`src/rtl/crc_chk_pkg.sv`:
```
// Shared types, CRC-32 defaults and the bitwise CRC fold used by the frame checker.
// The fold works on maximum-width vectors so that the RTL and its models can share one routine.
package crc_chk_pkg;

  typedef enum logic [1:0] {IDLE, CALC, DONE} crc_chk_state_t;

  localparam int              CRC32_DATA_WIDTH  = 512;
  localparam int              CRC32_WIDTH       = 32;
  localparam int              CRC32_CHUNK_WIDTH = 64;
  localparam int              CRC32_CNT_WIDTH   = 32;
  localparam logic [31:0]     CRC32_POLY        = 32'h04C11DB7;
  localparam logic [31:0]     CRC32_INIT        = 32'h0;

  localparam int              CRC_MAX_WIDTH     = 64;
  localparam int              CHUNK_MAX_WIDTH   = 512;

  // Folds the low chunk_width bits of chunk into the low crc_width bits of crc, MSB first.
  function automatic logic [CRC_MAX_WIDTH-1:0] crc_fold(
    input logic [CRC_MAX_WIDTH-1:0]   crc,
    input logic [CHUNK_MAX_WIDTH-1:0] chunk,
    input logic [CRC_MAX_WIDTH-1:0]   poly,
    input int                         crc_width,
    input int                         chunk_width
  );
    logic [CRC_MAX_WIDTH-1:0]   c;
    logic [CRC_MAX_WIDTH-1:0]   top_mask;
    logic [CHUNK_MAX_WIDTH-1:0] bit_mask;
    logic                       fb;
    c        = crc;
    top_mask = CRC_MAX_WIDTH'(1) << (crc_width - 1);
    for (int i = CHUNK_MAX_WIDTH - 1; i >= 0; i--) begin
      if (i < chunk_width) begin
        bit_mask = CHUNK_MAX_WIDTH'(1) << i;
        fb       = (|(c & top_mask)) ^ (|(chunk & bit_mask));
        c        = (c << 1) ^ (fb ? poly : '0);
      end
    end
    return c & ((top_mask << 1) - CRC_MAX_WIDTH'(1));
  endfunction

endpackage

```
`src/rtl/crc_chk_seq_if.sv`:
```
// Frame input and scored-result bundle of the CRC checker.
// Names carry the checker's own direction: _i into the checker, _o out of it.
interface crc_chk_seq_if #(
  parameter int DATA_WIDTH = 512,
  parameter int CRC_WIDTH  = 32,
  parameter int CNT_WIDTH  = 32
) ();

  logic                  valid_i;
  logic                  ready_o;
  logic [DATA_WIDTH-1:0] data_i;
  logic [CRC_WIDTH-1:0]  checksum_i;
  logic                  corrupted_i;

  logic                  valid_o;
  logic                  error_o;
  logic                  corrupted_o;
  logic                  miss_o;
  logic                  false_alarm_o;
  logic [CNT_WIDTH-1:0]  frame_cnt_o;
  logic [CNT_WIDTH-1:0]  detect_cnt_o;
  logic [CNT_WIDTH-1:0]  miss_cnt_o;
  logic [CNT_WIDTH-1:0]  drop_cnt_o;

  modport master (
    output valid_i, data_i, checksum_i, corrupted_i,
    input  ready_o, valid_o, error_o, corrupted_o, miss_o, false_alarm_o,
    input  frame_cnt_o, detect_cnt_o, miss_cnt_o, drop_cnt_o
  );

  modport slave (
    input  valid_i, data_i, checksum_i, corrupted_i,
    output ready_o, valid_o, error_o, corrupted_o, miss_o, false_alarm_o,
    output frame_cnt_o, detect_cnt_o, miss_cnt_o, drop_cnt_o
  );

endinterface

```
`src/rtl/crc_chk_seq_chunk_step.sv`:
```
// One combinational CRC step: folds a CHUNK_WIDTH-bit chunk into the running CRC.
module crc_chunk_step
  import crc_chk_pkg::*;
#(
  parameter int                   CRC_WIDTH   = CRC32_WIDTH,
  parameter int                   CHUNK_WIDTH = CRC32_CHUNK_WIDTH,
  parameter logic [CRC_WIDTH-1:0] POLY        = CRC32_POLY
) (
  input  logic [CRC_WIDTH-1:0]   crc_i,
  input  logic [CHUNK_WIDTH-1:0] chunk_i,
  output logic [CRC_WIDTH-1:0]   crc_o
);

  logic [CRC_MAX_WIDTH-1:0]   crc_ext;
  logic [CRC_MAX_WIDTH-1:0]   poly_ext;
  logic [CHUNK_MAX_WIDTH-1:0] chunk_ext;
  logic [CRC_MAX_WIDTH-1:0]   fold;

  always_comb begin
    crc_ext                     = '0;
    crc_ext[CRC_WIDTH-1:0]      = crc_i;
    poly_ext                    = '0;
    poly_ext[CRC_WIDTH-1:0]     = POLY;
    chunk_ext                   = '0;
    chunk_ext[CHUNK_WIDTH-1:0]  = chunk_i;
    fold = crc_fold(crc_ext, chunk_ext, poly_ext, CRC_WIDTH, CHUNK_WIDTH);
  end

  assign crc_o = fold[CRC_WIDTH-1:0];

  // The fold clears everything above CRC_WIDTH, so those bits are intentionally dropped.
  if (CRC_WIDTH < CRC_MAX_WIDTH) begin : g_hi_bits
    logic unused_fold_hi;
    assign unused_fold_hi = ^fold[CRC_MAX_WIDTH-1:CRC_WIDTH];
  end

endmodule

```
`src/rtl/crc_chk_seq.sv`:
```
// Multi-cycle CRC checker: captures a frame, folds it CHUNK_WIDTH bits per cycle,
// scores the result against the injector's corrupted flag and keeps saturating statistics.
module crc_chk_seq
  import crc_chk_pkg::*;
#(
  parameter int                   DATA_WIDTH  = CRC32_DATA_WIDTH,
  parameter int                   CRC_WIDTH   = CRC32_WIDTH,
  parameter int                   CHUNK_WIDTH = CRC32_CHUNK_WIDTH,
  parameter                       POLY        = CRC32_POLY,
  parameter logic [CRC_WIDTH-1:0] INIT        = '0,
  parameter int                   CNT_WIDTH   = CRC32_CNT_WIDTH
) (
  input  logic         clk,
  input  logic         rst_n,
  crc_chk_seq_if.slave bus
);

  localparam int                   NCHUNK   = DATA_WIDTH / CHUNK_WIDTH;
  localparam int                   IDX_W    = (NCHUNK > 1) ? $clog2(NCHUNK) : 1;
  localparam logic [IDX_W-1:0]     LAST_IDX = IDX_W'(NCHUNK - 1);
  localparam logic [CRC_WIDTH-1:0] POLY_C   = CRC_WIDTH'(POLY);

  if ((DATA_WIDTH % CHUNK_WIDTH) != 0 || CRC_WIDTH != $bits(POLY) ||
      CRC_WIDTH > CRC_MAX_WIDTH || CHUNK_WIDTH > CHUNK_MAX_WIDTH) begin : g_param_check
    $fatal(1, "crc_chk_seq: inconsistent DATA_WIDTH/CHUNK_WIDTH/CRC_WIDTH/POLY");
  end

  crc_chk_state_t          state_q, state_d;
  logic [DATA_WIDTH-1:0]   data_q, data_d;
  logic [CRC_WIDTH-1:0]    checksum_q, checksum_d;
  logic                    corrupted_q, corrupted_d;
  logic [CRC_WIDTH-1:0]    crc_q, crc_d;
  logic [IDX_W-1:0]        idx_q, idx_d;

  logic                    valid_q, valid_d;
  logic                    error_q, error_d;
  logic                    corr_out_q, corr_out_d;
  logic                    miss_q, miss_d;
  logic                    false_alarm_q, false_alarm_d;
  logic [CNT_WIDTH-1:0]    frame_cnt_q, frame_cnt_d;
  logic [CNT_WIDTH-1:0]    detect_cnt_q, detect_cnt_d;
  logic [CNT_WIDTH-1:0]    miss_cnt_q, miss_cnt_d;
  logic [CNT_WIDTH-1:0]    drop_cnt_q, drop_cnt_d;

  logic                    ready;
  logic                    crc_err;
  logic [CRC_WIDTH-1:0]    crc_step;

  function automatic logic [CNT_WIDTH-1:0] sat_inc(input logic [CNT_WIDTH-1:0] c);
    return (&c) ? c : c + CNT_WIDTH'(1);
  endfunction

  // data_q shifts left each CALC cycle, so the next chunk is always the top slice.
  crc_chunk_step #(
    .CRC_WIDTH   (CRC_WIDTH),
    .CHUNK_WIDTH (CHUNK_WIDTH),
    .POLY        (POLY_C)
  ) u_step (
    .crc_i   (crc_q),
    .chunk_i (data_q[DATA_WIDTH-1 -: CHUNK_WIDTH]),
    .crc_o   (crc_step)
  );

  assign ready   = (state_q == IDLE);
  assign crc_err = (crc_q != checksum_q);

  always_comb begin
    state_d       = state_q;
    data_d        = data_q;
    checksum_d    = checksum_q;
    corrupted_d   = corrupted_q;
    crc_d         = crc_q;
    idx_d         = idx_q;
    valid_d       = 1'b0;
    error_d       = error_q;
    corr_out_d    = corr_out_q;
    miss_d        = miss_q;
    false_alarm_d = false_alarm_q;
    frame_cnt_d   = frame_cnt_q;
    detect_cnt_d  = detect_cnt_q;
    miss_cnt_d    = miss_cnt_q;
    drop_cnt_d    = drop_cnt_q;

    case (state_q)
      IDLE: begin
        if (bus.valid_i) begin
          data_d      = bus.data_i;
          checksum_d  = bus.checksum_i;
          corrupted_d = bus.corrupted_i;
          crc_d       = INIT;
          idx_d       = '0;
          state_d     = CALC;
        end
      end
      CALC: begin
        crc_d  = crc_step;
        data_d = data_q << CHUNK_WIDTH;
        idx_d  = idx_q + IDX_W'(1);
        if (idx_q == LAST_IDX) state_d = DONE;
      end
      DONE: begin
        valid_d       = 1'b1;
        error_d       = crc_err;
        corr_out_d    = corrupted_q;
        miss_d        = corrupted_q & ~crc_err;
        false_alarm_d = crc_err & ~corrupted_q;
        frame_cnt_d   = sat_inc(frame_cnt_q);
        if (crc_err)                 detect_cnt_d = sat_inc(detect_cnt_q);
        if (corrupted_q && !crc_err) miss_cnt_d   = sat_inc(miss_cnt_q);
        state_d       = IDLE;
      end
      default: state_d = IDLE;
    endcase

    // The source cannot be stalled; a frame offered while busy is lost and counted.
    if (bus.valid_i && !ready) drop_cnt_d = sat_inc(drop_cnt_q);
  end

  always_ff @(posedge clk) begin
    if (!rst_n) begin
      state_q       <= IDLE;
      data_q        <= '0;
      checksum_q    <= '0;
      corrupted_q   <= 1'b0;
      crc_q         <= '0;
      idx_q         <= '0;
      valid_q       <= 1'b0;
      error_q       <= 1'b0;
      corr_out_q    <= 1'b0;
      miss_q        <= 1'b0;
      false_alarm_q <= 1'b0;
      frame_cnt_q   <= '0;
      detect_cnt_q  <= '0;
      miss_cnt_q    <= '0;
      drop_cnt_q    <= '0;
    end else begin
      state_q       <= state_d;
      data_q        <= data_d;
      checksum_q    <= checksum_d;
      corrupted_q   <= corrupted_d;
      crc_q         <= crc_d;
      idx_q         <= idx_d;
      valid_q       <= valid_d;
      error_q       <= error_d;
      corr_out_q    <= corr_out_d;
      miss_q        <= miss_d;
      false_alarm_q <= false_alarm_d;
      frame_cnt_q   <= frame_cnt_d;
      detect_cnt_q  <= detect_cnt_d;
      miss_cnt_q    <= miss_cnt_d;
      drop_cnt_q    <= drop_cnt_d;
    end
  end

  assign bus.ready_o       = ready;
  assign bus.valid_o       = valid_q;
  assign bus.error_o       = error_q;
  assign bus.corrupted_o   = corr_out_q;
  assign bus.miss_o        = miss_q;
  assign bus.false_alarm_o = false_alarm_q;
  assign bus.frame_cnt_o   = frame_cnt_q;
  assign bus.detect_cnt_o  = detect_cnt_q;
  assign bus.miss_cnt_o    = miss_cnt_q;
  assign bus.drop_cnt_o    = drop_cnt_q;

endmodule

```
`src/flat_wrapper.sv`:
```
// flat-port wrapper written by rule: the top's interface ports become plain ports
module crc_chk_seq_flat import crc_chk_pkg::*;
#(
  parameter int                   DATA_WIDTH  = CRC32_DATA_WIDTH,
  parameter int                   CRC_WIDTH   = CRC32_WIDTH,
  parameter int                   CHUNK_WIDTH = CRC32_CHUNK_WIDTH,
  parameter                       POLY        = CRC32_POLY,
  parameter logic [CRC_WIDTH-1:0] INIT        = '0,
  parameter int                   CNT_WIDTH   = CRC32_CNT_WIDTH
)
  (clk, rst_n, bus_valid_i, bus_data_i, bus_checksum_i, bus_corrupted_i, bus_ready_o, bus_valid_o, bus_error_o, bus_corrupted_o, bus_miss_o, bus_false_alarm_o, bus_frame_cnt_o, bus_detect_cnt_o, bus_miss_cnt_o, bus_drop_cnt_o);
  crc_chk_seq_if #(.DATA_WIDTH(DATA_WIDTH), .CRC_WIDTH(CRC_WIDTH), .CNT_WIDTH(CNT_WIDTH)) bus_i ();
  input  logic clk;
  input  logic rst_n;
  input wire logic [$bits(bus_i.valid_i)-1:0] bus_valid_i;
  input wire logic [$bits(bus_i.data_i)-1:0] bus_data_i;
  input wire logic [$bits(bus_i.checksum_i)-1:0] bus_checksum_i;
  input wire logic [$bits(bus_i.corrupted_i)-1:0] bus_corrupted_i;
  output wire logic [$bits(bus_i.ready_o)-1:0] bus_ready_o;
  output wire logic [$bits(bus_i.valid_o)-1:0] bus_valid_o;
  output wire logic [$bits(bus_i.error_o)-1:0] bus_error_o;
  output wire logic [$bits(bus_i.corrupted_o)-1:0] bus_corrupted_o;
  output wire logic [$bits(bus_i.miss_o)-1:0] bus_miss_o;
  output wire logic [$bits(bus_i.false_alarm_o)-1:0] bus_false_alarm_o;
  output wire logic [$bits(bus_i.frame_cnt_o)-1:0] bus_frame_cnt_o;
  output wire logic [$bits(bus_i.detect_cnt_o)-1:0] bus_detect_cnt_o;
  output wire logic [$bits(bus_i.miss_cnt_o)-1:0] bus_miss_cnt_o;
  output wire logic [$bits(bus_i.drop_cnt_o)-1:0] bus_drop_cnt_o;
  assign bus_i.valid_i = bus_valid_i;
  assign bus_i.data_i = bus_data_i;
  assign bus_i.checksum_i = bus_checksum_i;
  assign bus_i.corrupted_i = bus_corrupted_i;
  assign bus_ready_o = bus_i.ready_o;
  assign bus_valid_o = bus_i.valid_o;
  assign bus_error_o = bus_i.error_o;
  assign bus_corrupted_o = bus_i.corrupted_o;
  assign bus_miss_o = bus_i.miss_o;
  assign bus_false_alarm_o = bus_i.false_alarm_o;
  assign bus_frame_cnt_o = bus_i.frame_cnt_o;
  assign bus_detect_cnt_o = bus_i.detect_cnt_o;
  assign bus_miss_cnt_o = bus_i.miss_cnt_o;
  assign bus_drop_cnt_o = bus_i.drop_cnt_o;
  crc_chk_seq #(.DATA_WIDTH(DATA_WIDTH), .CRC_WIDTH(CRC_WIDTH), .CHUNK_WIDTH(CHUNK_WIDTH), .POLY(POLY), .INIT(INIT), .CNT_WIDTH(CNT_WIDTH)) u_core (.clk(clk), .rst_n(rst_n), .bus(bus_i));
endmodule
```
`config.mk`:
```
export PLATFORM = ihp-sg13g2
export DESIGN_NAME = crc_chk_seq_flat
export DESIGN_NICKNAME = d
export VERILOG_FILES = /design/src/rtl/crc_chk_pkg.sv /design/src/rtl/crc_chk_seq_if.sv /design/src/rtl/crc_chk_seq_chunk_step.sv /design/src/rtl/crc_chk_seq.sv /design/src/flat_wrapper.sv
export SDC_FILE = /design/constraint.sdc
export NUM_CORES = 2
export LEC_CHECK = 0
export BUFFER_PORTS_ARGS = -buffer_cell sg13g2_buf_2
export CAP_MARGIN = 0
export CORE_ASPECT_RATIO = 1.75
export CORE_MARGIN = 18
export CORE_UTILIZATION = 48
export CTS_CLUSTER_SIZE = 7
export DETAILED_ROUTE_END_ITERATION = 10
export GPL_TIMING_DRIVEN = 0
export MAX_ROUTING_LAYER = Metal4
export PLACE_DENSITY = 0.7
export SLEW_MARGIN = 5
export SYNTH_ARGS = -nofsm -noshare
export SYNTH_HDL_FRONTEND = slang
export SYNTH_SLANG_ARGS = --single-unit
```
`constraint.sdc`:
```
create_clock -name clk -period 7.4 [get_ports clk]
set_input_delay 0.37 -clock clk [delete_from_list [all_inputs] [get_ports clk]]
set_output_delay 0.37 -clock clk [all_outputs]
set_load 0.05 [all_outputs]
```
# Yosys cells after proc, flatten, opt, wreduce, memory -nomap -nowiden

Cells that the tools add are included.

Add/subtract/negate cells: 5
Eq/ne operators: 6
Muxes and demuxes: 74
Bitwise gates (word level): 136
Reduce and logical (&&, ||, !) cells: 17

Operators with widths:

| cell                                                | number |
|---|---|
| XOR 32 x 27 -> 32 bit                               | 63 |
| 2-to-1 mux 27 bit                                   | 64 |
| case mux 512 bit (2 select lines)                   | 1 |
| 2-to-1 mux 512 bit                                  | 1 |
| adder 32 x 1 -> 32 bit, second input constant       | 4 |
| AND reduction 32 bit                                | 4 |
| case mux 32 bit (2 select lines)                    | 1 |
| XOR 1 bit                                           | 64 |
| 2-to-1 mux 32 bit                                   | 1 |
| != test 32 bit                                      | 1 |
| XOR 32 bit                                          | 1 |
| AND reduction 2 bit                                 | 5 |
| NOT 1 bit                                           | 6 |
| case mux 3 bit (2 select lines)                     | 1 |
| AND reduction 3 bit                                 | 2 |
| 2-to-1 mux 2 bit                                    | 2 |
| case mux 2 bit (2 select lines)                     | 1 |
| adder 3 x 1 -> 3 bit, second input constant         | 1 |
| equality test 3 bit, second input constant          | 1 |
| 2-to-1 mux 3 bit                                    | 1 |
| bitwise AND 1 bit                                   | 2 |
| equality test 2 x 1 -> 1 bit, second input constant | 1 |
| equality test 2 bit, second input constant          | 1 |
| logical AND 1 bit                                   | 2 |
| 6 further kinds                                     | 7 |

Register bits after elaboration: 715
Bits of input ports: 548
Logic and storage cells: 253

# Depth between registers and ports, before layout

Depth after elaboration: 193
Depth in mapped cells: 27
Gate-level depth less buffers: 19

# Cells and area by module

Synthesis repeated with hierarchy kept, for this count alone.

Cell total of the unflattened synthesis: 5034
Area total of the unflattened synthesis: 77583.7 µm²

By module, submodules not included:

| module         | instances | cells an instance | area each (µm²) | sequential area each (µm²) |
|---|---|---|---|---|
| crc_chk_seq    | 1         | 4398              | 68499.0         | 35027.0 |
| crc_chunk_step | 1         | 636               | 9084.7          | 0.0 |

# Worst setup path before layout

No wires, ideal clock.

Path kind: register -> register
From: reg u_core.crc_q[29]
To: reg u_core.crc_q[11]
Data arrival time: 3.919 ns
Slack: 3.355 ns
Stages on the path, launching flop included: 25
Path buffers: 5
Clock period less this slack: 4.045 ns
Cell sequence: dfrbpq_1 > buf_2 > xnor2_1 > buf_8 > xnor2_1 > xnor2_1 > xnor2_1 > buf_8 > xnor2_1 > xnor2_1 > xnor2_1 > buf_8 > xor2_1 > xnor2_1 > xnor2_1 > xnor2_1 > xnor2_1 > xnor2_1 > xnor2_1 > xnor2_1 > buf_8 > xor2_1 > xnor2_1 > xnor2_1 > o21ai_1

Longest elaborated chain between the ends: 87
Elaborated cells between the ends (all ways): 159
Classes of those cells: mux (48); bitwise (111)

RTL lines:

| what                                    | line               | RTL |
|---|---|---|
| from (decl)                             | crc_chk_seq.sv:32  | `logic [CRC_WIDTH-1:0] crc_q, crc_d;` |
| from (signal assigned)                  | crc_chk_seq.sv:141 | `crc_q <= crc_d;` |
| XOR 32 x 27 -> 32 bit (*) (2 in series) | crc_chk_pkg.sv:35  | `c = (c << 1) ^ (fb ? poly : '0);` |
| XOR 1 bit (*)                           | crc_chk_pkg.sv:34  | `fb = (\|(c & top_mask)) ^ (\|(chunk & bit_mask));` |
| 2-to-1 mux 27 bit (*)                   | crc_chk_pkg.sv:35  |  |
| XOR 32 x 27 -> 32 bit (*) (6 in series) | crc_chk_pkg.sv:35  |  |
| XOR 1 bit                               | crc_chk_pkg.sv:34  |  |
| 2-to-1 mux 27 bit                       | crc_chk_pkg.sv:35  |  |
| XOR 32 x 27 -> 32 bit (*) (6 in series) | crc_chk_pkg.sv:35  |  |
| XOR 1 bit                               | crc_chk_pkg.sv:34  |  |
| (+55 left out)                          | -                  |  |
| XOR 1 bit                               | crc_chk_pkg.sv:34  |  |
| 2-to-1 mux 27 bit                       | crc_chk_pkg.sv:35  |  |
| XOR 32 x 27 -> 32 bit (*) (6 in series) | crc_chk_pkg.sv:35  |  |
| XOR 1 bit                               | crc_chk_pkg.sv:34  |  |
| 2-to-1 mux 27 bit                       | crc_chk_pkg.sv:35  |  |
| XOR 32 x 27 -> 32 bit (*)               | crc_chk_pkg.sv:35  |  |
| XOR 32 bit (*)                          | crc_chk_pkg.sv:35  |  |
| case mux 32 bit (2 select lines) (*)    | crc_chk_seq.sv:84  | `case (state_q)` |

Mark *: on every way between the ends. The rest lies on a longest branch, timed or not.
A chain may end at the register's enable or synchronous reset.

# Worst setup path in the final report

From: reg u_core.data_q[508]
To: reg u_core.crc_q[5]

Longest elaborated chain between the ends: 84
Elaborated cells between the ends (all ways): 156
Classes of those cells: mux (48); bitwise (108)

RTL lines:

| what                                    | line               | RTL |
|---|---|---|
| from (decl)                             | crc_chk_seq.sv:29  | `logic [DATA_WIDTH-1:0] data_q, data_d;` |
| from (signal assigned)                  | crc_chk_seq.sv:138 | `data_q <= data_d;` |
| XOR 1 bit (*)                           | crc_chk_pkg.sv:34  |  |
| 2-to-1 mux 27 bit (*)                   | crc_chk_pkg.sv:35  |  |
| XOR 32 x 27 -> 32 bit (*) (6 in series) | crc_chk_pkg.sv:35  |  |
| XOR 1 bit                               | crc_chk_pkg.sv:34  |  |
| 2-to-1 mux 27 bit                       | crc_chk_pkg.sv:35  |  |
| XOR 32 x 27 -> 32 bit (*) (6 in series) | crc_chk_pkg.sv:35  |  |
| XOR 1 bit                               | crc_chk_pkg.sv:34  |  |
| 2-to-1 mux 27 bit                       | crc_chk_pkg.sv:35  |  |
| (+48 left out)                          | -                  |  |
| XOR 32 x 27 -> 32 bit (*) (6 in series) | crc_chk_pkg.sv:35  |  |
| XOR 1 bit                               | crc_chk_pkg.sv:34  |  |
| 2-to-1 mux 27 bit                       | crc_chk_pkg.sv:35  |  |
| XOR 32 x 27 -> 32 bit (*) (6 in series) | crc_chk_pkg.sv:35  |  |
| XOR 1 bit                               | crc_chk_pkg.sv:34  |  |
| 2-to-1 mux 27 bit                       | crc_chk_pkg.sv:35  |  |
| XOR 32 bit (*)                          | crc_chk_pkg.sv:35  |  |
| case mux 32 bit (2 select lines) (*)    | crc_chk_seq.sv:84  |  |

Marks and branches as above.

==> flow_summary.json <==
{
  "status": "complete, but fails checks",
  "violations_in_the_final_reports": "max-fanout violations",
  "clock_transition_at_the_register_clock_pins_on_the_worst_setup_and_hold_paths_after_cts_ps": 20,
  "num-fill-cells": 8287,
  "crit_path_launch_type": "flip-flop",
  "relSlewSlack_pct": 77.7,
  "synth-warning-count": 1,
  "tightestPinTransition_ps": 560,
  "rows": 137,
  "final-instance-count-excl-fill": 6650,
  "vias_per_cell": 5.84,
  "floorplan.initialDensity_pct": 48.3,
  "boundaryPins": 682,
  "antenna_cells": 0,
  "area_of_the_die_um2": 185000,
  "cap_violations": 0,
  "total_clock_buffers_created_by_cts": 120,
  "setup_slack_ps": 1750,
  "clk_root_buffer_cell": "buf_16",
  "clk-insertion-delay-late_ps": 370,
  "globalplace.congestion": 0.801,
  "grt_first_pass_wirelength_um": 315000,
  "track_usage_pct": 21.6,
  "post-route-period-util_pct": 76.3,
  "synth.yosys.seq_area_share_pct": 47.2,
  "critPathMaxFanout": 7,
  "antenna_violating_nets_post_route": 0,
  "via_count_of_the_first_global_routing_pass": 37700,
  "hp-class": "in -> reg",
  "h-tree-depth": 4,
  "cp_data_required_time_ps": 7640,
  "num_vias": 38800,
  "synth_area_per_cell_um2": 15.4,
  "max-clock-path-buffers": 3,
  "end_kind": "flip-flop",
  "final_period_minus_worst_setup_slack_ps": 5650,
  "remaining_drc_errors": 0,
  "post-cts-setup-buffer-count": 0,
  "grt_antenna_before_repair": 2,
  "grt_start_max_net_pins": 17,
  "pre_cts_ws_ps": 1790,
  "worst-setup-path-type": "reg -> reg",
  "clock-skew-final_ps": 15.9,
  "wl_per_cell_um": 34.4,
  "detailedPlacementHpwl_um": 195000,
  "timing.fmax_mhz": 177,
  "timing.final.hold_violations": 0,
  "die_x_um": 333,
  "global_route_overflow": 0,
  "nNetsFinal": 7189,
  "ys_seq_elements": 715,
  "post_cts_resize_count": 0,
  "syn_inst": 4822,
  "clock_tree_from_tritoncts": "built",
  "multiInputGateArea_um2": 34700,
  "syn-cell-area_um2": 74200,
  "yosys.cell_types.count": 29,
  "clock_sinks": 715,
  "die_y_um": 556,
  "worstPathArrival_ps": 5890,
  "timing_max_transition_violations_final": 0,
  "drv_fanout": 1,
  "post-place-cells": 6505,
  "fin_setup_tns_ps": 0,
  "area.sequential_um2": 35000,
  "cts_hold_buffers": 0,
  "core_um2": 154000,
  "layout-area-overhead-vs-synth_pct": 26.2,
  "drt-initial-drc-count": 3138,
  "finalWirelength_um": 229000,
  "port_buffers": 679,
  "drt-pass1-iter-count": 5,
  "grt_setup_unrepaired": "false",
  "tapCellCount": 0,
  "share_of_layout_cells_above_drive_strength_1_pct": 12.5,
  "final-setup-viol-count": 0
}
==> worst paths after layout <==
kind                            slack, ps  cells past startpoint                                    from                                     end
worst max-delay path                 1750                     23         u_core.data_q[508]$_SDFFE_PN0P_            u_core.crc_q[5]$_SDFFE_PN0P_
worst min-delay path                  190                      3                      bus_checksum_i[19]      u_core.checksum_q[19]$_SDFFE_PN0P_
worst max register to register       1750                     23         u_core.data_q[508]$_SDFFE_PN0P_            u_core.crc_q[5]$_SDFFE_PN0P_
worst min register to register        290                      2  u_core.bus.drop_cnt_o[30]$_SDFFE_PN0P_  u_core.bus.drop_cnt_o[30]$_SDFFE_PN0P_
==> worst max-delay path, cell delays in order, from the launching register on <==
cell      delay, ps
dfrbpq_1        250
xnor2_1         430
xnor2_1         430
xnor2_1         360
xnor2_1         190
buf_8           130
xnor2_1         230
xnor2_1         160
xnor2_1         160
buf_8           140
xnor2_1         270
xnor2_1         160
buf_4           160
xnor2_1         270
xnor2_1         290
xnor2_1         360
xnor2_1         280
xnor2_1         150
xnor2_1         140
buf_8           120
xor2_1          300
xnor2_1         280
xnor2_1         160
o21ai_1          80
==> layer usage <==
metal | GRT usage [%] | vias to the layer above | wire length [um]
Metal1 | - | 19400 | -
Metal2 | 38.2 | 17700 | 111000
Metal5 | - | - | 0
Metal3 | 23.5 | 1764 | 96000
Metal4 | 2.66 | 0 | 22200
==> state kept, by name, indices dropped and copies added, names as in the netlist, 2 cells and up <==
signal,flops
u_core.bus.detect_cnt_o,32
u_core.checksum_q,32
u_core.state_q,2
u_core.idx_q,3
u_core.bus.drop_cnt_o,32
u_core.bus.frame_cnt_o,32
u_core.crc_q,32
u_core.data_q,512
u_core.bus.miss_cnt_o,32
==> metrics by stage <==
stage	hold slack [ps]	util, %	area, um^2
6_report	187	61.0	93600
5_1_grt	59.1	61.0	93600
4_1_cts	58.7	60.9	93500
3_5_place_dp	288	57.0	87600
3_3_place_gp	284	55.7	85500
2_1_floorplan	276	-	79400
==> Yosys cell counts (all sizes together) <==
cell	count	share of area, %
or2	2	0.024
nand3	74	0.91
dfrbpq	715	47
nand2	466	4.6
and3	9	0.15
inv	181	1.3
or3	1	0.017
xnor2	529	10
nand2b	362	4.4
nand4	32	0.47
a221oi	83	1.6
xor2	225	4.4
a21oi	486	5.9
nor3	13	0.16
and4	4	0.078
nor2	574	5.6
a22oi	163	2.4
nor2b	6	0.073
tiehi	1	0.0098
o21ai	411	5.0
nor4	13	0.19
buf	448	4.7
and2	19	0.23
dlygate4sd2	1	0.020
a21o	4	0.068
==> layout by cell type (no fill, tap or decap) <==
cell type      Yosys  final
nor2b_1            6      6
dfrbpq_1         715    715
buf_8              9      9
o21ai_1          411    411
tiehi              1    715
or3_1              1      1
xnor2_1          529    529
nand3_1           74     74
buf_4              7      7
xor2_1           225    225
and4_1             4      4
a22oi_1          163    163
a221oi_1          83     83
nor3_1            13     13
nor2_1           574    574
and2_1            19     19
buf_1            425    729
a21o_1             4      4
or2_1              2      2
a21oi_1          486    486
and3_1             9      9
dlygate4sd2_1      1      1
nand2b_1         362    362
inv_1            181    182
buf_2              6    685
nand4_1           32     32
nand2_1          466    466
buf_16             1    131
nor4_1            13     13
==> cell type report <==
class | instances | share of cell area [%]
inverters | 181 | 1.05
multi-input cells | 3476 | 37.0
flip-flops and latches | 715 | 37.4
plain buffers | 449 | 3.75
clock buffers | 130 | 6.30
tie cells | 715 | 5.54
clock inverters | 1 | 0.00581
repair buffers | 983 | 8.93
==> cell families (layout without fill, tap and decap cells) <==
kind of cell	after synthesis	count (layout)	synth area share [%]
flops	715	715	47.2
buf+inv	630	1744	6.06
xor+xnor	754	754	14.8
compound gates	1147	1147	15.0
other cells	1	715	0.00978
simple gates	1575	1575	16.9
Power is not shown: default switching activity piles up to over one toggle a cycle in this logic, so the estimate is an artifact.
